[src/rtl/calc_op_sequencer.sv]
// calc_op_sequencer: turns button edges into load/ALU requests on a signed accumulator,
// with a start/done ALU handshake, a WAIT timeout and a sticky error state.
module calc_op_sequencer #(
    parameter int BITS    = 16,
    parameter int TIMEOUT = 64
) (
    input  logic            clk,
    input  logic            rst,
    input  logic            btn_c,
    input  logic            btn_u,
    input  logic            btn_d,
    input  logic            btn_l,
    input  logic            btn_r,
    input  logic [BITS-1:0] sw,
    output logic            alu_start,
    output logic [1:0]      alu_op,
    output logic [BITS-1:0] alu_a,
    output logic [BITS-1:0] alu_b,
    input  logic            alu_done,
    input  logic [BITS-1:0] alu_result,
    input  logic            alu_ovf,
    output logic [BITS-1:0] acc,
    output logic            result_valid,
    output logic            busy,
    output logic            err,
    output logic [1:0]      err_code
);
    localparam int CW = (TIMEOUT > 2) ? $clog2(TIMEOUT) : 1;

    typedef enum logic [2:0] {IDLE, ISSUE, WAIT, WRITE, ERR} state_t;

    state_t          state, state_n;
    logic [4:0]      btn, prev, press;
    logic [1:0]      op_sel, code_n;
    logic            op_hit;
    logic [CW-1:0]   cnt;
    logic [BITS-1:0] res;

    // bit 0 is the load button so the lowest index carries the highest priority
    assign btn       = {btn_r, btn_l, btn_d, btn_u, btn_c};
    assign press     = btn & ~prev;
    assign op_hit    = |press[4:1];
    assign op_sel    = press[1] ? 2'd0 : press[2] ? 2'd1 : press[3] ? 2'd2 : 2'd3;
    assign alu_start = state == ISSUE;
    assign busy      = state == ISSUE || state == WAIT || state == WRITE;
    assign err       = state == ERR;

    always_comb begin
        state_n = state;
        code_n  = err_code;
        case (state)
            IDLE: begin
                if (!press[0] && op_hit) begin
                    state_n = (op_sel == 2'd3 && sw == '0) ? ERR : ISSUE;
                    code_n  = (op_sel == 2'd3 && sw == '0) ? 2'b01 : err_code;
                end
            end
            ISSUE: state_n = WAIT;
            WAIT: begin
                // a completion in the expiry cycle still counts as success
                if (alu_done) begin
                    state_n = alu_ovf ? ERR : WRITE;
                    code_n  = alu_ovf ? 2'b10 : err_code;
                end else if (cnt == CW'(TIMEOUT - 1)) begin
                    state_n = ERR;
                    code_n  = 2'b11;
                end
            end
            WRITE: state_n = IDLE;
            ERR: begin
                state_n = press[0] ? IDLE : ERR;
                code_n  = press[0] ? 2'b00 : err_code;
            end
            default: state_n = IDLE;
        endcase
    end

    always_ff @(posedge clk or posedge rst) begin
        if (rst) begin
            state        <= IDLE;
            prev         <= '0;
            cnt          <= '0;
            res          <= '0;
            acc          <= '0;
            alu_op       <= 2'b00;
            alu_a        <= '0;
            alu_b        <= '0;
            err_code     <= 2'b00;
            result_valid <= 1'b0;
        end else begin
            state        <= state_n;
            prev         <= btn;
            err_code     <= code_n;
            result_valid <= (state == IDLE && press[0]) || state == WRITE;
            cnt          <= (state == ISSUE) ? '0 : (state == WAIT) ? cnt + 1'b1 : cnt;
            if (state == IDLE && press[0])
                acc <= sw;
            if (state == WRITE)
                acc <= res;
            if (state == IDLE && !press[0] && op_hit) begin
                alu_op <= op_sel;
                alu_a  <= acc;
                alu_b  <= sw;
            end
            if (state == WAIT && alu_done && !alu_ovf)
                res <= alu_result;
        end
    end
endmodule

[config.mk]
export PLATFORM = ihp-sg13g2
export DESIGN_NAME = calc_op_sequencer
export DESIGN_NICKNAME = d
export VERILOG_FILES = /design/src/rtl/calc_op_sequencer.sv
export SDC_FILE = /design/constraint.sdc
export NUM_CORES = 1
export LEC_CHECK = 0
export BUFFER_PORTS_ARGS = -buffer_cell sg13g2_buf_2
export CORE_ASPECT_RATIO = 1.75
export CORE_UTILIZATION = 48
export CTS_CLUSTER_DIAMETER = 200
export DETAILED_ROUTE_END_ITERATION = 8
export GPL_TIMING_DRIVEN = 0
export HOLD_SLACK_MARGIN = 0.03
export PLACE_DENSITY = 0.75
export SLEW_MARGIN = 15
export SYNTH_ARGS = -nofsm -noshare
export SYNTH_HDL_FRONTEND = slang
export SYNTH_SLANG_ARGS = --single-unit
[constraint.sdc]
create_clock -name clk -period 2.2 [get_ports clk]
set_clock_uncertainty 0.1 [all_clocks]
set_input_delay 0.22 -clock clk [delete_from_list [all_inputs] [get_ports clk]]
set_output_delay 0.22 -clock clk [all_outputs]
set_load 0.05 [all_outputs]
==> flow_summary_export.csv, run 1 <==
group,metric,value,unit
layout,mostFrequentLayoutCells,"101 x buf_2, 83 x dfrbpq_1, 50 x mux2_1, 37 x a21oi_1, 30 x dlygate4sd3_1",
setup_path,worst_setup_path_end_kind,"flop",
yosys,synthesis.yosys.warnings,1,
cts,cts_tree,"done",
grt,grt_antenna_before_repair,0,
route,ant_nets,0,
floorplanning,initial_core_util,48.98,%
route,drc,0,
floorplanning,pin_count,97,
grt,grt_start_max_net_pins,17,
sta,hold_viol_final,0,
yosys,synth-seq-cells,83,
route,wl,13.39,mm
run_status,violations,"fanout limit",
sta,drv_fanout,1,
pwr,leakage,347.1,nW
route,first_pass_iters,4,
layout,drive_above_1_share,29.09,%
cts,path_clk_slew,30,ps
layout,final_nets,494,
yosys,synth_fp_nets,323,
sta,slew_headroom,88.93,%
setup_path,cp_max_fo,8,
setup_path,cp-start-kind,"input pin",
yosys,synth.cell_area,6470,um^2
sta,setup_tns,0,ps
route,detail_route.vias_per_cell,5.806,
sta,period_minus_slack,1971,ps
yosys,synth_ff_type,"dfrbpq_1",
setup_path,crit_required,2270,ps
sta,holdWs,51.17,ps
setup_path,path_buf_inv,6,
cts,cts_resized,0,
place,place_ws,313.1,ps
layout,n_antenna_cell,0,
pwr,p_per_area,808.1,nW/um^2
route,wl_metal2,8.057,mm
floorplanning,core,13210,um^2
cts,clock-root-buffer,"buf_8",
sta,clock.fmax,507.3,MHz
setup_path,slowest_stage,"dlygate4sd3_1",
cts,ctsHoldBuffers,29,
setup_path,path_cells,"dlygate4sd3_1, buf_2, nand2b_1, nand4_1, nand3_1, buf_4, buf_1, buf_4, buf_1, mux2_1",
route,vias,2694,
setup_path,worst-endpoint-arrival,2040,ps
sta,layout_setup_ws,228.8,ps
route,wire_per_inst,28.87,um
run,maxCapViolations,0,
yosys,yosysTopAreaCell,"dfrbpq_1",
setup_path,crit_family,"buffers and inverters",
floorplanning,die_h,188.6,um
cts,h-tree-depth,4,
setup_path,worstSetupPathType,"input pin to flop",
cts,clock_sinks,83,
floorplanning,die_area,23150,um^2
cts,cts_setup_buffers,0,
grt,grtUsageTotal,8.139,%
layout,layout_commonest_cell,"buf_2",
sta,setup_viol,0,
floorplanning,tapCellCount,0,
cts,cts_made_buffers,17,
layout,area_delta_synth_final,36.62,%
place,portBuffers,96,
sta,drv_slew,0,
yosys,synth_area_leaders,"dfrbpq_1 63%, mux2_1 14%, a21oi_1 5.2%",
run_status,run_status,"complete, but fails checks",
setup_path,cpPeakStageDelay,360,ps
min_path,hold_class,"input pin to flop",
yosys,postSynthAreaPerCell,22.94,um^2
yosys,synth.top_cell.area_share,62.84,%
grt,overflow,0,
pwr,ir_drop,4205,uV
pwr,finalPower,7.143,mW
sta,worst-slew-pin-transition,277.7,ps
cts,cts_buffer_depth,2,
grt,first_global_vias,2813,
yosys,synth_cell_types,33,
route,wl_metal4,361,um
place,dp_hpwl,10.33,mm
cts,clk_latency,290,ps
route,drt_iter0_drc,139,
route,wl_metal3,4.974,mm
floorplanning,chipWidth,122.8,um
place,place_congestion,0.5041,
yosys,yosysSeqAreaShare,62.84,%
floorplanning,num_rows,40,
yosys,netlist_instances,282,
sta,fin_crit_sh,89.60,%
grt,grt_pass1_wl,20.14,mm
sta,rsz0062_at_grt,"no",
[Yosys cell counts (2+ instances only)]
master	n
nand2b_1	5
inv_1	2
and3_1	2
nand2_1	9
nor3_2	2
buf_4	3
a21oi_1	37
buf_2	5
buf_8	2
nor3_1	2
nor2_1	26
nand4_1	4
nor4_2	2
xor2_1	4
nor4_1	2
mux2_1	50
nor2b_1	2
o21ai_1	5
nand2b_2	3
and2_1	17
buf_1	2
nand3_1	3
dfrbpq_1	83
[registers in the layout, indices dropped and copies added, names as in the netlist]
register and cells:
alu_b 16, result_valid 1, state 3, alu_op 2, err_code 2, alu_a 16
cnt 6, res 16, prev 5, acc 16
[area by class of cell]
class | count | area (um^2)
plain buffers | 13 | 196.0
clock buffers | 17 | 749.3
clock inverters | 13 | 70.76
fillers | 622 | 4369
inverters | 2 | 10.89
multi-input cells | 184 | 2197
flip-flops and latches | 83 | 4066
repair buffers | 152 | 1550
[logic make-up (layout without fill, tap and decap cells)]
kind of cell              after synthesis  after routing  synth area share (%)
DFF                                    83             83                 62.84
and+or+nand+nor                        82             82                 11.81
muxes                                  51             51                 14.33
AOI/OAI and AO/OA                      46             46                 6.702
buffers and inverters                  15            197                 3.197
xor gates and xnor gates                5              5                 1.122
[worst paths after layout]
path	from	endpoint	slack [ps]	cells after the start
min in group asynchronous	rst	state[2]	210	3
max	btn_d	alu_a[1]	230	10
min reg2reg	alu_op[1]	alu_op[1]	190	2
max reg2reg	prev[2]	alu_a[1]	390	8
min	sw[1]	alu_b[1]	50	2
max in group asynchronous	rst	alu_a[7]	1090	6
[power by group]
part / internal (mW) / switching (mW)
Sequential: 2.95 / 0.254
Clock: 1.10 / 0.483
Combinational: 0.911 / 1.44
[per-layer routing]
metal / part of all wire [%] / up-vias / global-route usage (%)
Metal4: 2.7 / 0 / 0.3625
Metal2: 60 / 1244 / 23.32
Metal5: 0 / - / 0
Metal3: 37 / 39 / 10.62
Metal1: - / 1411 / -
[through the flow]
stage / utilization (%) / instance area, um^2 / instances
after floorplan: - / 6470 / 282
after global placement: 55.58 / 7341 / 378
after detailed placement: 57.01 / 7530 / 404
after CTS: 66.80 / 8823 / 463
after global routing: 66.92 / 8840 / 464
final: 66.92 / 8840 / 464
Power figures use the tool's default switching activity.
==> inputs of run 2 (changes only) <==
--- a/config.mk
+++ b/config.mk
@@ -12,6 +12,7 @@
 export DETAILED_ROUTE_END_ITERATION = 8
 export GPL_TIMING_DRIVEN = 0
 export HOLD_SLACK_MARGIN = 0.03
+export MAX_ROUTING_LAYER = Metal4
 export PLACE_DENSITY = 0.75
 export SLEW_MARGIN = 15
 export SYNTH_ARGS = -nofsm -noshare
==> run 2 against run 1 <==
The flow still finishes with violations (fanout limit). First-iteration DRC count is 8.6% lower. Non-clock buffer count unchanged. Die area unchanged. Cell area is the same. Global-route usage is 3.2 points higher. Sequential cell count unchanged. Hold slack worse by 0.80 ps. Critical path type unchanged.
==> flow_summary_export.csv, run 2 (synthesis gave the netlist of run 1 again) <==
group,metric,value,unit
sta,layout_setup_ws,240.2,ps
sta,setup_tns,0,ps
grt,grt_antenna_before_repair,0,
layout,area_delta_synth_final,36.62,%
setup_path,cp_max_fo,8,
sta,setup_viol,0,
route,detail_route.vias_per_cell,5.731,
route,wire_per_inst,28.82,um
setup_path,r2r_setup_slack,410,ps
setup_path,r2r-start,"prev[2]",
route,drc,0,
floorplanning,die_h,188.6,um
layout,layout_commonest_cell,"buf_2",
pwr,p_per_area,807.6,nW/um^2
floorplanning,core,13210,um^2
route,wl,13.37,mm
run_status,violations,"fanout limit",
run,maxCapViolations,0,
setup_path,path_cells,"dlygate4sd3_1, buf_2, nand2b_1, nand4_1, nand3_1, buf_4, buf_1, buf_4, buf_1, mux2_1",
sta,slew_headroom,88.91,%
grt,overflow,0,
cts,clock_sinks,83,
setup_path,cpPeakStageDelay,360,ps
cts,cts_setup_buffers,0,
sta,hold_viol_final,0,
min_path,holdPathStages,2,
route,ant_nets,0,
setup_path,worst-endpoint-arrival,2030,ps
sta,period_minus_slack,1960,ps
cts,clock-root-buffer,"buf_8",
sta,drv_fanout,1,
setup_path,timing.rr.end,"alu_a[1]",
floorplanning,initial_core_util,48.98,%
pwr,leakage,347.1,nW
setup_path,crit_required,2270,ps
setup_path,crit_family,"buffers and inverters",
floorplanning,die_area,23150,um^2
cts,cts_made_buffers,17,
setup_path,worst_setup_path_end_kind,"flop",
setup_path,worstRegToRegCells,8,
setup_path,slowest_stage,"dlygate4sd3_1",
place,place_congestion,0.6241,
floorplanning,num_rows,40,
sta,clock.fmax,510.3,MHz
route,vias,2659,
grt,grt_start_max_net_pins,17,
sta,worst-slew-pin-transition,278.2,ps
cts,cts_tree,"done",
cts,cts_buffer_depth,2,
layout,n_antenna_cell,0,
layout,mostFrequentLayoutCells,"101 x buf_2, 83 x dfrbpq_1, 50 x mux2_1, 37 x a21oi_1, 30 x dlygate4sd3_1",
place,dp_hpwl,10.33,mm
floorplanning,tapCellCount,0,
cts,clk_latency,290,ps
place,place_ws,313.1,ps
run_status,run_status,"complete, but fails checks",
setup_path,worstSetupPathType,"input pin to flop",
layout,finish.utilization,66.92,%
grt,grtUsageTotal,11.37,%
floorplanning,chipWidth,122.8,um
layout,final_nets,494,
setup_path,path_buf_inv,6,
route,drt_iter0_drc,127,
min_path,holdPathEnd,"alu_b[5]",
cts,h-tree-depth,4,
grt,grt_pass1_wl,20.17,mm
route,first_pass_iters,4,
sta,rsz0062_at_grt,"no",
min_path,hold_start,"sw[5]",
sta,drv_slew,0,
sta,fin_crit_sh,89.08,%
layout,drive_above_1_share,29.09,%
min_path,hold_class,"input pin to flop",
pwr,finalPower,7.139,mW
pwr,ir_drop,4162,uV
grt,first_global_vias,2815,
place,portBuffers,96,
floorplanning,pin_count,97,
cts,path_clk_slew,30,ps
setup_path,cp-start-kind,"input pin",
-- run 2: cell counts in the layout (fill, tap and decap cells not counted) --
No cell type changed its count.
-- run 2: worst max path at each step --
stage	from	to	cells after the start
5_1_grt	btn_d	alu_b[0]	10
4_1_cts	btn_d	alu_b[0]	10
6_report	btn_d	alu_a[1]	10
3_3_place_gp	rst	alu_a[1]	2
3_5_place_dp	btn_d	alu_a[1]	9
2_1_floorplan	rst	acc[0]	1
-- run 2: final cells by class --
class	instances	area (um^2)
Buffer	13	196.0
Sequential cell	83	4066
Inverter	2	10.89
Timing Repair Buffer	152	1550
Multi-Input combinational cell	184	2197
Fill cell	622	4369
Clock buffer	17	749.3
Clock inverter	13	70.76
-- run 2: power by group --
part | internal [mW] | switching, mW
registers | 2.95 | 0.254
logic | 0.911 | 1.44
clock network | 1.10 | 0.480
total | 4.96 | 2.17
-- run 2: timing repair --
item | in CTS | in global routing
gates resized for setup | 0 | 0
hold buffers | 29 | 1
endpoints found under the hold margin | 30 | 1
-- run 2: stage by stage --
step	hold WS (ps)	instance area (um^2)	instances
after global placement	174.8	7341	378
after global routing	37.61	8840	464
after floorplan	152.2	6470	282
after CTS	31.33	8823	463
after detailed placement	183.1	7530	404
final	50.36	8840	464
-- run 2: layer usage --
metal,vias to the layer above,GRT usage [%],wire length (um)
Metal5,-,-,0
Metal4,0,0.3625,439
Metal3,46,10.58,4922
Metal2,1205,23.44,8009
Metal1,1408,-,-
-- run 2: worst reg2reg max path: stages (launching register included) --
cell and delay [ps]:
dfrbpq_1 180, nand2b_1 100, nand4_1 230, nand3_1 110
buf_4 110, buf_1 240, buf_4 190, buf_1 200
mux2_1 210
==> inputs of run 3 (changes only) <==
--- a/config.mk
+++ b/config.mk
@@ -5,6 +5,7 @@
 export SDC_FILE = /design/constraint.sdc
 export NUM_CORES = 1
 export LEC_CHECK = 0
+export ABC_AREA = 1
 export BUFFER_PORTS_ARGS = -buffer_cell sg13g2_buf_2
 export CORE_ASPECT_RATIO = 1.75
 export CORE_UTILIZATION = 48
@@ -13,7 +14,7 @@
 export GPL_TIMING_DRIVEN = 0
 export HOLD_SLACK_MARGIN = 0.03
 export MAX_ROUTING_LAYER = Metal4
-export PLACE_DENSITY = 0.75
+export PLACE_DENSITY = 0.74
 export SLEW_MARGIN = 15
 export SYNTH_ARGS = -nofsm -noshare
 export SYNTH_HDL_FRONTEND = slang
==> run 3 against run 2 <==
The run still ends with fanout limit unresolved. Maximum frequency rose by 10%. Hold slack got worse by 12 ps. Largest power group unchanged. Critical path depth rose by 4. Clock power barely moved. Sequential cell count did not move. Total power rose by 0.18%. Sequential share of layout area fell by 1.5 points. Die area rose by 2.5%. Utilization rose by 1.2 points. Cell count rose by 22%. Cell area rose by 3.5%. Via count rose by 19%. Critical path type unchanged.
==> flow_summary_export.csv, run 3 <==
group,metric,value,unit
sta,setup_viol,0,
cts,clk_latency,290,ps
cts,h-tree-depth,4,
setup_path,worst-endpoint-arrival,1850,ps
layout,drive_above_1_share,24.34,%
yosys,postSynthAreaPerCell,17.73,um^2
cts,cts_setup_buffers,0,
yosys,yosysTopAreaCell,"dfrbpq_1",
route,ant_nets,0,
sta,drv_slew,0,
route,first_pass_iters,4,
sta,slew_headroom,86.06,%
place,place_congestion,0.6481,
sta,setup_tns,0,ps
cts,cts_tree,"done",
grt,grt_start_max_net_pins,17,
sta,hold_viol_final,0,
yosys,synth_most_common_cell,"dfrbpq_1",
grt,grt_pass1_wl,22.75,mm
floorplanning,chipWidth,124.2,um
pwr,ir_drop,6527,uV
cts,clock-root-buffer,"buf_8",
layout,area_delta_synth_final,36.87,%
floorplanning,core,13430,um^2
layout,multi_input_area,2058,um^2
cts,cts_buffer_depth,2,
layout,finish.instance_area,9146,um^2
setup_path,worst_setup_path_end_kind,"flop",
yosys,synth.top_cell.area_share,60.85,%
layout,regArea,4066,um^2
yosys,synth.cell_area,6682,um^2
setup_path,path_cells,"dlygate4sd3_1, buf_2, inv_1, nor2_2, nor2_1, nand2_1, nand2_1, nor2_2, buf_8, buf_1, buf_8, buf_1, nor2_1, a21oi_1",
yosys,synth_commonest_cells,"83 x dfrbpq_1, 66 x nor2_1, 55 x a21oi_1",
sta,drv_fanout,1,
setup_path,cp-start-kind,"input pin",
yosys,synth_area_leaders,"dfrbpq_1 61%, a21oi_1 7.5%, nor2_1 7.2%",
sta,period_minus_slack,1780,ps
grt,grt_antenna_before_repair,0,
setup_path,worstSetupPathType,"input pin to flop",
yosys,synth-seq-cells,83,
grt,first_global_vias,3349,
sta,clock.fmax,561.8,MHz
cts,cts_made_buffers,17,
grt,grtUsageTotal,12.37,%
sta,rsz0062_at_grt,"no",
layout,layout_commonest_cell,"buf_2",
pwr,p_per_area,781.9,nW/um^2
route,drt_iter0_drc,163,
sta,worst-slew-pin-transition,349.4,ps
layout,fillers,651,
layout,mostFrequentLayoutCells,"98 x buf_2, 83 x dfrbpq_1, 66 x nor2_1, 61 x inv_1, 55 x a21oi_1",
yosys,synthesis.yosys.warnings,1,
min_path,hold_class,"input pin to flop",
floorplanning,num_rows,40,
route,wl,14.52,mm
route,detail_route.vias_per_cell,5.578,
sta,fin_crit_sh,80.91,%
place,placed_area,7771,um^2
floorplanning,die_area,23730,um^2
pwr,leakage,341.8,nW
place,dp_hpwl,11.68,mm
floorplanning,initial_core_util,49.77,%
yosys,synth_ff_type,"dfrbpq_1",
route,wire_per_inst,25.60,um
place,portBuffers,96,
setup_path,cp_max_fo,8,
floorplanning,tapCellCount,0,
grt,overflow,0,
layout,final_nets,597,
yosys,synth_cell_types,22,
cts,clock_sinks,83,
pwr,finalPower,7.152,mW
layout,n_antenna_cell,0,
floorplanning,die_h,191.1,um
run_status,run_status,"complete, but fails checks",
yosys,netlist_instances,377,
route,vias,3163,
setup_path,r2r_setup_slack,490,ps
cts,path_clk_slew,30,ps
setup_path,slowest_stage,"dlygate4sd3_1",
setup_path,crit_required,2270,ps
route,drc,0,
yosys,synth_fp_nets,418,
run_status,violations,"fanout limit",
floorplanning,pin_count,97,
run,maxCapViolations,0,
yosys,yosysSeqAreaShare,60.85,%
setup_path,cpPeakStageDelay,350,ps
## run 3: cell types whose count changed after synthesis, sizes merged, moves of 15 or more
| cell | before | now |
|---|---|---|
| o21ai | 5 | 20 |
| mux2 | 51 | 17 |
| and2 | 17 | 0 |
| a21oi | 38 | 55 |
| nand2 | 9 | 37 |
| inv | 2 | 51 |
| nor2 | 27 | 73 |
## run 3: cells by family after synthesis
logic type	Yosys count	synth area share, %
multiplexers	17	4.616
AND/OR/NAND/NOR	132	15.42
buffers and inverters	67	8.363
AO/OA/AOI/OAI	78	10.75
flip-flops	83	60.85
## run 3: layout make-up
type	count	share of cell area [%]
buffer	16	2.976
sequential	83	44.46
multi-input combinational	227	22.50
clock buffer	17	8.193
clock inverter	13	0.7737
inverter	51	3.134
timing repair buffer	160	17.97
## run 3: routing by layer
metal	part of all wire (%)	global-route usage, %	wire length [um]	vias up
Metal5	0	-	0	-
Metal4	5.2	0.9127	748	0
Metal3	37	11.22	5333	86
Metal2	58	25.36	8437	1422
Metal1	-	-	-	1655
## run 3: metrics by stage
step | setup slack (ps) | util (%) | hold slack (ps) | std cells
after floorplan | 234.1 | - | 152.2 | 377
after global placement | -302.6 | 56.26 | 178.4 | 473
after detailed placement | 487.3 | 57.88 | 181.8 | 503
after CTS | 444.9 | 68.12 | 35.52 | 567
after global routing | 320.3 | 68.12 | 30.28 | 567
final | 420.0 | 68.12 | 38.48 | 567
## run 3: repair_timing
item / 4_1_cts / 5_1_grt
endpoints found under the hold margin: 34 / 0
hold buffers: 34 / 0
resized for setup: 0 / 0
## run 3: where the power goes
| group | switching (mW) | internal (mW) | total (mW) |
|---|---|---|---|
| Combinational | 1.58 | 0.807 | 2.39 |
| Sequential | 0.218 | 2.96 | 3.18 |
| Clock | 0.484 | 1.10 | 1.59 |
## run 3: critical path: cells and delay by family
kind | cells | cell delay (ps)
simple gates | 6 | 430
buf+inv | 7 | 1130
compound gates | 1 | 60
## run 3: path summary, 6_finish.rpt
path	from	endpoint	depth (start not counted)
worst max-delay path	btn_d	alu_a[9]	14
worst min-delay path	alu_result[11]	res[11]	2
max in group asynchronous	rst	cnt[5]	5
worst max register to register	state[2]	res[2]	10
worst min register to register	err_code[1]	err_code[1]	2
min in group asynchronous	rst	state[2]	3
